### src/rtl/phase_sequencer.sv
// Instruction phase sequencer for the multi-cycle CPU: one-hot phase, halt,
// single-step pause and a retired-instruction counter. All outputs are registered.
module phase_sequencer #(
    parameter int CNT_W = 32
) (
    input  logic             clk,
    input  logic             n_rst,
    input  logic             run,
    input  logic             step_mode,
    input  logic             mem_busy,
    input  logic             hlt_req,
    output logic [4:0]       phase,
    output logic             hlt,
    output logic             paused,
    output logic [CNT_W-1:0] retired
);

    localparam logic [2:0] S_HALT  = 3'd0;
    localparam logic [2:0] S_PAUSE = 3'd1;
    localparam logic [2:0] S_FWAIT = 3'd2;
    localparam logic [2:0] S_F     = 3'd3;
    localparam logic [2:0] S_D     = 3'd4;
    localparam logic [2:0] S_E     = 3'd5;
    localparam logic [2:0] S_M     = 3'd6;
    localparam logic [2:0] S_W     = 3'd7;

    localparam logic [4:0] PH_F = 5'b00001;
    localparam logic [4:0] PH_D = 5'b00010;
    localparam logic [4:0] PH_E = 5'b00100;
    localparam logic [4:0] PH_M = 5'b01000;
    localparam logic [4:0] PH_W = 5'b10000;

    logic [2:0]       state, nxt;
    logic [4:0]       phase_nxt;
    logic             hlt_nxt, paused_nxt;
    logic [2:0]       fetch_entry;

    // Fetch readiness is sampled on the edge that enters fetch, so that PH_F
    // is registered only for the single cycle that actually leaves fetch.
    // A busy memory parks the sequencer in the phase-0 wait sub-state instead.
    always_comb fetch_entry = mem_busy ? S_FWAIT : S_F;

    always_comb begin
        nxt = state;
        case (state)
            S_HALT:  if (run) nxt = fetch_entry;
            S_PAUSE: if (run) nxt = fetch_entry;
            S_FWAIT: if (!mem_busy) nxt = S_F;
            S_F:     nxt = S_D;
            S_D:     nxt = S_E;
            S_E:     nxt = S_M;
            S_M:     if (!mem_busy) nxt = S_W;
            S_W: begin
                if (hlt_req)        nxt = S_HALT;
                else if (step_mode) nxt = S_PAUSE;
                else                nxt = fetch_entry;
            end
            default: nxt = S_HALT;
        endcase
    end

    always_comb begin
        phase_nxt  = 5'b00000;
        hlt_nxt    = 1'b0;
        paused_nxt = 1'b0;
        case (nxt)
            S_HALT:  hlt_nxt    = 1'b1;
            S_PAUSE: paused_nxt = 1'b1;
            S_F:     phase_nxt  = PH_F;
            S_D:     phase_nxt  = PH_D;
            S_E:     phase_nxt  = PH_E;
            S_M:     phase_nxt  = PH_M;
            S_W:     phase_nxt  = PH_W;
            default: phase_nxt  = 5'b00000;
        endcase
    end

    always_ff @(posedge clk or negedge n_rst) begin
        if (!n_rst) begin
            state   <= S_HALT;
            phase   <= 5'b00000;
            hlt     <= 1'b1;
            paused  <= 1'b0;
            retired <= '0;
        end else begin
            state  <= nxt;
            phase  <= phase_nxt;
            hlt    <= hlt_nxt;
            paused <= paused_nxt;
            // W always exits after one cycle, so every W cycle retires one instruction
            if (state == S_W)
                retired <= retired + 1'b1;
            else if (state == S_HALT && run)
                retired <= '0;
        end
    end

endmodule

### config.mk
export PLATFORM = asap7
export DESIGN_NAME = phase_sequencer
export DESIGN_NICKNAME = d
export VERILOG_FILES = /design/src/rtl/phase_sequencer.sv
export SDC_FILE = /design/constraint.sdc
export NUM_CORES = 1
export LEC_CHECK = 0
export ABC_CLOCK_PERIOD_IN_PS = 690
export BUFFER_PORTS_ARGS = -buffer_cell BUFx2_ASAP7_75t_R
export CELL_PAD_IN_SITES_DETAIL_PLACEMENT = 1
export CELL_PAD_IN_SITES_GLOBAL_PLACEMENT = 1
export CORE_ASPECT_RATIO = 1.25
export CORE_UTILIZATION = 49
export CORNER = BC
export CTS_BUF_LIST = BUFx8_ASAP7_75t_R
export CTS_CLUSTER_DIAMETER = 40
export DETAILED_ROUTE_END_ITERATION = 10
export HOLD_SLACK_MARGIN = 12.0
export PLACE_DENSITY = 0.95
export SETUP_SLACK_MARGIN = 30.0
export SYNTH_ARGS = -nofsm -noshare
export SYNTH_HDL_FRONTEND = slang
export SYNTH_SLANG_ARGS = --single-unit
### constraint.sdc
# times in ps, capacitances in fF
create_clock -name clk -period 690 [get_ports clk]
set_clock_uncertainty 20 [all_clocks]
set_input_delay 69 -clock clk [delete_from_list [all_inputs] [get_ports clk]]
set_output_delay 69 -clock clk [all_outputs]
set_load 1 [all_outputs]
# --- Yosys cells after proc, flatten, opt, wreduce, memory -nomap -nowiden ---
# Index checks and enable logic that the tools add are counted.
totals:
  output_inout_bits: 39
  register_bits: 42
  input_bits: 6
classes:
  mux: 12
  add_sub_neg: 1
  eq_ne: 13
  n_reduce_logical: 5
op_table:
  columns: ["operator", "count"]
  rows:
  - ["$mux W32", 2]
  - ["$add A32 B1 Y32 const B", 1]
  - ["$pmux W5 S5", 1]
  - ["$eq A3 B3 Y1 const B", 8]
  - ["$pmux W3 S7", 1]
  - ["$eq A3 B2 Y1 const B", 3]
  - ["$mux W3", 3]
  - ["$eq A3 B1 Y1 const B", 2]
  - ["$logic_not A3 Y1", 2]
  - ["$mux W2", 2]
  - ["$mux W1", 3]
  - ["$reduce_bool A2 Y1", 1]
  - ["$reduce_or A2 Y1", 1]
  - ["$logic_and A1 B1 Y1", 1]

# --- Longest topological paths before layout ---
# Gate-level depths: netlist of run 1.
depth:
  ltp_word: 6
  depth_mapped: 8

# --- Least setup slack after synthesis of run 1 ---
# Ideal clock, no wire load.
synth_timing:
  path_kind: "register to register"
  start: "reg state[2]"
  end: "reg retired[27]"
  t_arrival_ps: 213.2
  setup_ps: 15.1
  required_ps: 654.9
  path_buffers: 2
  path_slack_ps: 441.7
  stages_incl_launch_ff: 8
  path_cell_list: "DFFASRHQNx1 > OR3x1 > BUFx6f > OR4x1 > BUFx6f > OR3x1 > OR4x1 > AOI21x1"
synth_between:
  elab_chain_cells: 3
synth_lines:
  columns: ["element", "line", "rtl"]
  rows:
  - ["start: declaration", "33", "logic [2:0] state, nxt;"]
  - ["start signal: assignment", "86", "state <= nxt;"]
  - ["$logic_not A3 Y1", "93", "else if (state == S_HALT && run)"]
  - ["$logic_and A1 B1 Y1", "93", null]
  - ["$reduce_bool A2 Y1 (no source line)", null, null]
  - ["end signal: assignment", "92", "retired <= retired + 1'b1;"]
  - ["end: declaration", "15", "output logic [CNT_W-1:0] retired"]
# Several ways; a longest one is shown, not always the timed one.
# A chain may end at the register's enable or synchronous reset.

# --- Worst setup path in the final report of run 1 ---
layout_timing:
  start: "reg state[0]"
  end: "reg retired[27]"
# Same word-level chain as after synthesis.

==> results of run 1 <==
==> sequential cells by signal, indices dropped and copies added, names as in the netlist <==
signal   flops
retired     32
phase        5
state        3
hlt          1
paused       1
==> kinds of logic after synthesis <==
family	synth area share [%]
simple gates	26.5
other cells	0.133
compound gates	15.4
xor+xnor	0.487
flops	48.3
buf+inv	9.20
==> worst paths after layout <==
path | cells past startpoint | to | startpoint
min in group asynchronous | 1 | retired[19] | n_rst
max in group asynchronous | 1 | hlt | n_rst
worst min-delay path | 1 | retired[8] | retired[8]
worst min register to register | 1 | retired[8] | retired[8]
worst max-delay path | 5 | retired[27] | state[0]
worst max register to register | 5 | retired[27] | state[0]
==> critical path, delay by kind of cell, from the launching register on <==
| family | cells | cell delay (ps) |
|---|---|---|
| DFF | 1 | 66 |
| and+or+nand+nor | 4 | 176 |
| AOI/OAI and AO/OA | 1 | 10 |
==> stage by stage <==
| stage | instance area (um^2) | total power [W] | hold slack [ps] | util (%) | worst slack, ps |
|---|---|---|---|---|---|
| after global placement | 39.1 | 0.000175 | 26.8 | 60.2 | 410 |
| final | 40.2 | 0.000247 | 27.5 | 61.9 | 403 |
| after floorplan | 34.7 | 0.000165 | 23.2 | - | 442 |
| after detailed placement | 39.1 | 0.000177 | 27.2 | 60.2 | 406 |
| after CTS | 40.2 | 0.000248 | 27.3 | 61.9 | 404 |
| after global routing | 40.2 | 0.000255 | 29.5 | 61.9 | 397 |
==> cell type report <==
cell class	count	area, um^2	area share, %
clock buffers	6	1.05	2.61
clock inverters	1	0.0729	0.181
inverters	51	2.23	5.55
multi-input cells	142	14.0	34.7
flip-flops and latches	42	15.9	39.6
well taps	66	1.92	4.79
tie cells	42	1.84	4.57
repair buffers	44	3.21	7.98
==> power by group <==
group          total [W]  internal (W)  switching [W]  leakage, nW
Sequential     0.0000929     0.0000771      0.0000158         4.28
Clock          0.0000715     0.0000401      0.0000314        0.962
Combinational  0.0000825     0.0000357      0.0000467         13.8
==> cell usage after synthesis <==
cell type     n  share of area [%]
OAI21x1       3                1.1
AND2x4        1               0.44
NOR2x1       15                4.0
TIEHIx1       1               0.13
NOR3x1        1               0.49
AND2x2       10                2.7
OR2x2         7                1.9
XNOR2x2       1               0.49
INVx1        51                6.8
BUFx2         5                1.1
AND4x1        1               0.31
OA22x2        2               0.88
DFFASRHQNx1  42                 48
OR3x1        15                4.0
OA21x2        6                1.9
OAI22x1       5                2.2
AO21x1       20                5.3
AO222x2       1               0.53
AO21x2        1               0.31
AND3x1       18                4.8
OR4x1        15                4.6
OR5x1         5                1.8
NAND2x1       6                1.6
OA211x2       3                1.1
AOI21x1       4                1.4
AO32x1        2               0.71
BUFx6f        3                1.3
==> placed cells by master (no fill, tap or decap) <==
cell type    synthesis  layout
OAI22x1              5       5
NOR2x1              15      15
NOR3x1               1       1
AND4x1               1       1
INVx3                0       1
XNOR2x2              1       1
OAI21x1              3       3
AO32x1               2       2
AOI21x1              4       4
BUFx8                0       6
AND2x2              10      10
AO222x2              1       1
OA22x2               2       2
OR3x1               15      15
BUFx2                5      44
OA21x2               6       6
AND3x1              18      18
AND2x4               1       1
OR4x1               15      15
NAND2x1              6       6
OR2x2                7       7
TIEHIx1              1      42
AO21x2               1       1
AO21x1              20      20
OR5x1                5       5
DFFASRHQNx1         42      42
INVx1               51      51
OA211x2              3       3
==> metal layers <==
layer,routed length [um],vias to the layer above,GRT usage [%]
M7,0,-,0
M6,0,0,0
M5,27,0,2.82
M4,61,37,2.54
M3,372,152,18.7
M2,234,1374,16.3
M1,-,941,-
==> results by group, run 1 <==
Clock network
  – Post-CTS Setup Bufs: 0
  – Clock buffer depth: 2
  – CTS tree: built
  – Worst-path clk slew: 13 ps
  – Total clock sinks: 42
  – CTS Root Buffer Type: BUFx8
  – # H-tree levels: 2
  – Hold buffer count at cts: 0
  – Num CTS Buffers: 5
  – Number of cells upsized or downsized after cts: 0
  – Worst skew pair latency: 37 ps

Finish
  – Area Overhead vs Synth: 22.0%
  – Fin nets: 334
  – Cell Count, Final, Fillers Out: 394
  – Layout fillers: 502
  – Share of cells above drive strength 1: 25.3%
  – Antenna fix cells: 0

Placement
  – RePlAce Congestion: 0.530
  – Buffers on Ports: 44
  – Post-DP HPWL: 515 um
  – Cells after DPL: 387

Synth
  – Post-Syn Area: 33.0 um^2
  – Post-Syn Instances: 244
  – Synth Warn #: 1
  – Post-Syn Area per Cell: 0.135 um^2
  – Register area share after synthesis: 48.3%
  – FF+latch count, synth: 42
  – Yosys cell types: 27

Floorplan
  – Die X: 9.33 um
  – Starting Density: 50.7%
  – Placeable Area: 65.0 um^2
  – Rows: 33
  – Chip height: 11.2 um
  – Die area: 104 um^2
  – I/O pin total: 45

Routing
  – Routed WL: 695 um
  – Post-route ant nets: 0
  – DR iter-0 viols: 47
  – Routed length per instance: 1.76 um
  – Residual DRC: 0
  – Via/cell ratio: 6.36
  – Via count: 2504
  – Drt pass-1 iters: 4

Power and ir drop
  – P per Cell Area: 6140 nW/um^2
  – Lkg Pwr: 19.0 nW
  – IR drop worst, VDD: 0.00136 V

Timing
  – Slew Limit Headroom: 57.0%
  – Final Hold Fails: 0
  – RSZ-0062 raised after global routing: false
  – Total negative slack: 0 ps
  – Transition time of the tightest slew-check pin: 138 ps
  – F_max: 3480 MHz
  – Final min period: 287 ps
  – Setup Viol. Count Final: 0
  – Crit share post-route: 41.6%
  – Final Slew Violations: 0

GRT
  – Largest net degree at the start of global routing: 43
  – Total Routing Usage GR: 8.31%
  – Global-route wire length before repair: 1.12 mm
  – Vias in the first global route: 2416
  – Grt ovf: 0

Worst setup path
  – Crit path largest cell delay: 66 ps
  – CP max stage cell: DFFASRHQNx1
  – Worst setup SP type: flip-flop
  – Setup CP Type: flip-flop to flip-flop
  – Worst EP arrival: 291 ps
  – Crit Path Max Fanout: 11
  – R2r setup slk: 403 ps
  – CP cell instances: OR3x1 > OR4x1 > OR3x1 > OR4x1 > AOI21x1
  – Crit. End Element: flip-flop
  – CP required: 694 ps

Flow run
  – Max_cap viols: 0

Status
  – Outcome: complete, no violations

Hold path
  – HP Class: flip-flop to flip-flop
No activity file was read; power rests on OpenSTA's default activity.
==> inputs of run 2 (changes only) <==
ABC_AREA = 1   (was unset)
ABC_CLOCK_PERIOD_IN_PS = 280   (was 690)
CORE_UTILIZATION = 46   (was 49)
PLACE_DENSITY = 0.9   (was 0.95)
clock period = 280 ps   (was 690 ps; I/O delays follow)
==> results by group, run 2 <==
Status
  – Outcome: complete, no violations

Synth
  – Yosys cell types: 24 (-11%)
  – Post-Syn Instances: 322 (+32%)
  – Post-Syn Area: 39.7 um^2 (+21%)
  – Top cells by count, synth: INVx1, NOR2x1, NAND2x1
  – FF+latch count, synth: 42 (unchanged)
  – Register area share after synthesis: 40.1% (-8.2 points)
  – Most used DFF post-synth: DFFASRHQNx1
  – Asr flop ratio synth: 100% (unchanged)
  – Yosys top cell by area: DFFASRHQNx1
  – Synth top area share: 40.1% (-8.2 points)
  – Synth Warn #: 1 (unchanged)
  – Post-Syn Area per Cell: 0.123 um^2 (-8.6%)
  – Ranking of synthesized cells by area: DFFASRHQNx1, NOR2x1, NAND2x1, INVx1, AOI21x1

Placement
  – Pre-CTS setup slack: 28.6 ps (-378 ps)
  – RePlAce Congestion: 0.553 (+4.3%)
  – Buffers on Ports: 44 (unchanged)
  – Post-DP HPWL: 679 um (+32%)

Timing
  – RSZ-0062 raised after global routing: false
  – Crit share post-route: 85.3% (+44 points)
  – Final Slew Violations: 0 (unchanged)
  – Fin worst setup slack: 41.1 ps (-362 ps)
  – F_max: 4190 MHz (+20%)
  – Slew Limit Headroom: 71.6% (+15 points)
  – Total negative slack: 0 ps (unchanged)
  – Transition time of the tightest slew-check pin: 91.0 ps (-46.7 ps)
  – Final min period: 239 ps (-48.2 ps)
  – Setup Viol. Count Final: 0 (unchanged)
  – Final Hold Fails: 0 (unchanged)

Finish
  – Antenna fix cells: 0 (unchanged)
  – Fin nets: 434 (+30%)
  – Most frequent cells in the layout: INVx1, NOR2x1, BUFx2
  – Largest regs: retired: 32 flops, phase: 5 flops, state: 3 flops
  – Biggest register: retired
  – Fin util: 57.8% (-4.1 points)
  – Share of cells above drive strength 1: 26.9% (+1.6 points)
  – Largest register FFs: 32 (unchanged)
  – Area Overhead vs Synth: 23.3%
  – Layout fillers: 688 (+37%)

Floorplan
  – Placeable Area: 84.8 um^2 (+31%)
  – Starting Density: 46.9% (-3.9 points)
  – Rows: 38 (+15%)
  – Die X: 10.3 um (+10%)
  – Die area: 128 um^2 (+23%)
  – Chip height: 12.4 um (+11%)
  – I/O pin total: 45 (unchanged)

Routing
  – Routed length per instance: 1.69 um (-4.2%)
  – Routed WL: 852 um (+23%)
  – Via/cell ratio: 5.55 (-13%)
  – Drt pass-1 iters: 3 (-1)
  – Via count: 2796 (+12%)
  – Residual DRC: 0 (unchanged)
  – DR iter-0 viols: 22 (-53%)
  – Post-route ant nets: 0 (unchanged)

Power and ir drop
  – Lkg Pwr: 23.4 nW (+23%)
  – P per Cell Area: 13400 nW/um^2 (+120%)
  – IR drop worst, VDD: 0.00293 V (+110%)
  – Overall power: 0.000655 W (+170%)

Worst setup path
  – Levels on crit path: 7 (+2)
  – Crit. End Element: flip-flop
  – Crit Path Max Fanout: 29 (+18)
  – Crit path buffers/inverters: 1 (+1)
  – Setup CP Type: flip-flop to flip-flop
  – Worst EP arrival: 241 ps (-50 ps)
  – CP max stage cell: DFFASRHQNx1
  – Crit path largest cell delay: 68 ps (+3 ps)
  – Worst Reg2Reg Path Length in Cells: 7 (+2)
  – CP required: 282 ps (-411 ps)
  – CP cell instances: NAND2x1 > NOR2x1 > NAND2x1 > BUFx3 > AND2x2 > AOI21x1 > AOI21x1
  – Worst path top cell family by delay: simple AND/OR/NAND/NOR gates
  – Worst setup SP type: flip-flop

GRT
  – Vias in the first global route: 2912 (+21%)
  – Total Routing Usage GR: 8.65% (+0.35 points)
  – Grt ovf: 0 (unchanged)
  – Global-route wire length before repair: 1.40 mm (+25%)
  – Largest net degree at the start of global routing: 30 (-30%)

Clock network
  – Post-CTS Setup Bufs: 0 (unchanged)
  – CTS Root Buffer Type: BUFx8
  – # H-tree levels: 2 (unchanged)
  – Worst-path clk slew: 13 ps (about the same)
  – CTS tree: built
  – Total clock sinks: 42 (unchanged)
  – Worst skew pair latency: 37 ps (about the same)
  – Clock buffer depth: 2 (unchanged)
  – Num CTS Buffers: 5 (unchanged)

Hold path
  – HP Class: input pin to asynchronous set/reset pin

Flow run
  – Max_cap viols: 0 (unchanged)
-- run 2: cell types whose count changed in the layout (fill, tap and decap cells not counted), moves of 11 or more --
cell,delta
OR3x1,-15
AOI21x1,+15
AND2x2,+15
INVx1,+12
BUFx2,+15
OR4x1,-15
NOR2x1,+48
AO21x1,-11
NAND2x1,+49
-- run 2: path summary, 6_finish.rpt --
kind,from,endpoint,slack [ps]
worst max-delay path,state[1],retired[22],41
worst min-delay path,n_rst,hlt,15
worst max register to register,state[1],retired[22],41
worst min register to register,retired[31],retired[31],27
max in group asynchronous,n_rst,retired[19],185
min in group clk,hlt_req,state[0],19
-- run 2: cell type report --
| class | count | area (um^2) | share of cell area (%) |
|---|---|---|---|
| well taps | 76 | 2.22 | 4.52 |
| repair buffers | 62 | 4.56 | 9.31 |
| tie cells | 42 | 1.84 | 3.75 |
| clock inverters | 2 | 0.131 | 0.268 |
| clock buffers | 5 | 0.875 | 1.79 |
| multi-input cells | 211 | 20.5 | 41.9 |
| inverters | 64 | 2.92 | 5.95 |
| flip-flops and latches | 42 | 15.9 | 32.5 |
-- run 2: through the flow --
stage	cells	hold WS (ps)	cell area [um^2]
floorplan	363	-17.8	41.5
global placement	482	25.8	46.9
detailed placement	482	26.4	46.9
CTS	504	16.8	49.0
global route	504	16.6	49.0
finish	504	15.3	49.0
-- run 2: cell families after synthesis --
kind of cell	count (synthesis)	share of synthesized area, %
simple gates	167	38.8
buf+inv	68	8.11
flops	42	40.1
compound gates	41	11.7
xor+xnor	3	1.21
other cells	1	0.110
-- run 2: what timing repair did --
item	in CTS	in global routing
hold buffers	15	0
setup endpoints to repair	1	0
gates resized for setup	1	0
hold endpoints to repair	32	0
-- run 2: worst reg2reg max path: stages (launching register included) --
cell and delay [ps]:
DFFASRHQNx1 68, NAND2x1 26, NOR2x1 16, NAND2x1 10
BUFx3 39, AND2x2 27, AOI21x1 8, AOI21x1 10
-- run 2: per-layer routing --
metal	wire length, um	GRT usage (%)	part of all wire (%)	up-vias
M6	0	0	0	0
M1	-	-	-	1127
M3	497	21.4	58	87
M4	41	2.24	4.8	31
M2	288	15.5	34	1551
M7	0	0	0	-
M5	25	2.46	2.9	0
-- run 2: where the power goes --
group          switching, W  total, W  internal [W]
combinational      0.000152  0.000258      0.000107
clock             0.0000753  0.000159     0.0000840
sequential        0.0000427  0.000237      0.000194
==> inputs of run 3 (changes only) <==
ABC_AREA = 0   (was 1)
==> results by group, run 3 (synthesis results as in run 1) <==
Status
  – Outcome: complete, no violations

Clock network
  – # H-tree levels: 2 (unchanged)
  – Clock buffer depth: 2 (unchanged)
  – CTS tree: built
  – CTS Root Buffer Type: BUFx8
  – Num CTS Buffers: 5 (unchanged)
  – Worst skew pair latency: 37 ps (about the same)
  – Total clock sinks: 42 (unchanged)
  – Worst-path clk slew: 14 ps (about the same)

Timing
  – Setup Viol. Count Final: 0 (unchanged)
  – RSZ-0062 raised after global routing: false
  – Transition time of the tightest slew-check pin: 106 ps (+15.2 ps)
  – Final Hold Fails: 0 (unchanged)
  – Final min period: 243 ps (+3.96 ps)
  – Fin worst setup slack: 37.2 ps (-3.96 ps)
  – Crit share post-route: 86.7% (+1.4 points)
  – F_max: 4120 MHz (-1.6%)
  – Total negative slack: 0 ps (unchanged)
  – Slew Limit Headroom: 66.8% (-4.7 points)
  – Final Slew Violations: 0 (unchanged)

GRT
  – Vias in the first global route: 2593 (-11%)
  – Global-route wire length before repair: 1.21 mm (-13%)
  – Largest net degree at the start of global routing: 28 (-6.7%)
  – Total Routing Usage GR: 8.63% (-0.029 points)
  – Grt ovf: 0 (unchanged)

Finish
  – Most frequent cells in the layout: BUFx2, INVx1, DFFASRHQNx1, TIEHIx1, AO21x1
  – Area Overhead vs Synth: 28.2%
  – Largest register FFs: 32 (unchanged)
  – Cell Count, Final, Fillers Out: 421 (-16%)
  – Antenna fix cells: 0 (unchanged)
  – Share of cells above drive strength 1: 30.9% (+4.0 points)
  – Fin nets: 358 (-18%)
  – Largest regs: retired: 32 flops, phase: 5 flops, state: 3 flops
  – Layout fillers: 555 (-19%)
  – Biggest register: retired
  – Commonest non-fill, non-tap cell in the layout: BUFx2

Routing
  – Post-route ant nets: 0 (unchanged)
  – DR iter-0 viols: 52 (+140%)
  – Routed length per instance: 1.79 um (+5.9%)
  – Residual DRC: 0 (unchanged)
  – Via/cell ratio: 6.16 (+11%)
  – Routed WL: 754 um (-12%)
  – Drt pass-1 iters: 3 (unchanged)
  – Via count: 2593 (-7.3%)

Power and ir drop
  – P per Cell Area: 15100 nW/um^2 (+13%)
  – IR drop worst, VDD: 0.00334 V (+14%)
  – Overall power: 0.000638 W (-2.5%)
  – Lkg Pwr: 21.1 nW (-9.8%)

Floorplan
  – Rows: 34 (-11%)
  – Placeable Area: 68.9 um^2 (-19%)
  – Die area: 110 um^2 (-14%)
  – Die X: 9.57 um (-7.2%)
  – I/O pin total: 45 (unchanged)
  – Chip height: 11.5 um (-7.5%)
  – Starting Density: 47.8% (+0.95 points)

Hold path
  – HP Class: input pin to flip-flop

Placement
  – RePlAce Congestion: 0.547 (-1.1%)
  – Buffers on Ports: 44 (unchanged)
  – Pre-CTS setup slack: 22.9 ps (-5.63 ps)
  – Cells after DPL: 397 (-18%)
  – Post-DP HPWL: 550 um (-19%)

Flow run
  – Max_cap viols: 0 (unchanged)

Worst setup path
  – Worst EP arrival: 246 ps (+5 ps)
  – CP required: 283 ps (about the same)
  – Setup CP Type: flip-flop to flip-flop
  – Crit. End Element: flip-flop
  – Crit Path Max Fanout: 20 (-31%)
  – Worst setup SP type: flip-flop
[run 3: changes by cell type in the layout (fill, tap and decap cells not counted), sizes merged, moves of 5 or more]
cell	before	now
BUF	67	72
OR3	0	15
NOR2	69	15
NAND2	59	6
OR5	0	5
OAI22	0	5
AND3	9	18
AO21	9	21
INV	66	54
OR2	1	7
AND2	25	11
OR4	0	16
AOI21	19	4
[run 3: timing repair]
item / CTS / global route
endpoints found under the hold margin: 46 / 0
cloned: 0 / 1
setup buffers: 1 / 3
hold buffers: 11 / 0
resized for setup: 2 / 0
endpoints found under the setup margin: 3 / 3
pin swaps: 0 / 2
[run 3: cell type report]
| class | count | area, um^2 | area share (%) |
|---|---|---|---|
| Timing Repair Buffer | 67 | 5.06 | 12.0 |
| Clock inverter | 3 | 0.248 | 0.587 |
| Sequential cell | 42 | 15.9 | 37.7 |
| Tie cell | 42 | 1.84 | 4.35 |
| Clock buffer | 5 | 0.875 | 2.07 |
| Tap cell | 68 | 1.98 | 4.69 |
| Multi-Input combinational cell | 143 | 14.1 | 33.3 |
| Inverter | 51 | 2.23 | 5.28 |
[run 3: final timing paths]
| path | startpoint | to | slack (ps) | depth (start not counted) |
|---|---|---|---|---|
| worst max register to register | state[1] | retired[1] | 37 | 6 |
| min in group asynchronous | n_rst | state[0] | 19 | 4 |
| worst min-delay path | mem_busy | phase[3] | 17 | 5 |
| worst min register to register | retired[31] | retired[31] | 28 | 1 |
| max in group asynchronous | n_rst | retired[31] | 161 | 5 |
| worst max-delay path | state[1] | retired[1] | 37 | 6 |
[run 3: worst max-delay path: stages (launching register included)]
cell	delay [ps]
DFFASRHQNx1	43
BUFx3	22
AND3x1	25
NAND2x1	53
AND2x2	32
OA21x2	18
AO21x1	12
[run 3: where the power goes]
part / internal (W) / switching, W / total [W]
Sequential: 0.000190 / 0.0000183 / 0.000208
Clock: 0.0000872 / 0.0000843 / 0.000171
Combinational: 0.000112 / 0.000147 / 0.000259
[run 3: layer usage]
layer	routed length [um]	up-vias	GRT usage, %	part of all wire, %
M2	255	1437	17.8	34
M4	59	32	2.18	7.8
M1	-	993	-	-
M3	414	131	18.9	55
M5	25	0	2.83	3.3
M7	0	-	0	0
M6	0	0	0	0
[run 3: through the flow]
stage / util [%] / instance area (um^2) / hold slack (ps)
global placement: 57.8 / 39.8 / 28.3
CTS: 60.8 / 41.9 / 15.5
global route: 61.3 / 42.2 / 17.9
floorplan: - / 34.7 / -17.8
detailed placement: 57.8 / 39.8 / 28.0
finish: 61.3 / 42.2 / 16.9
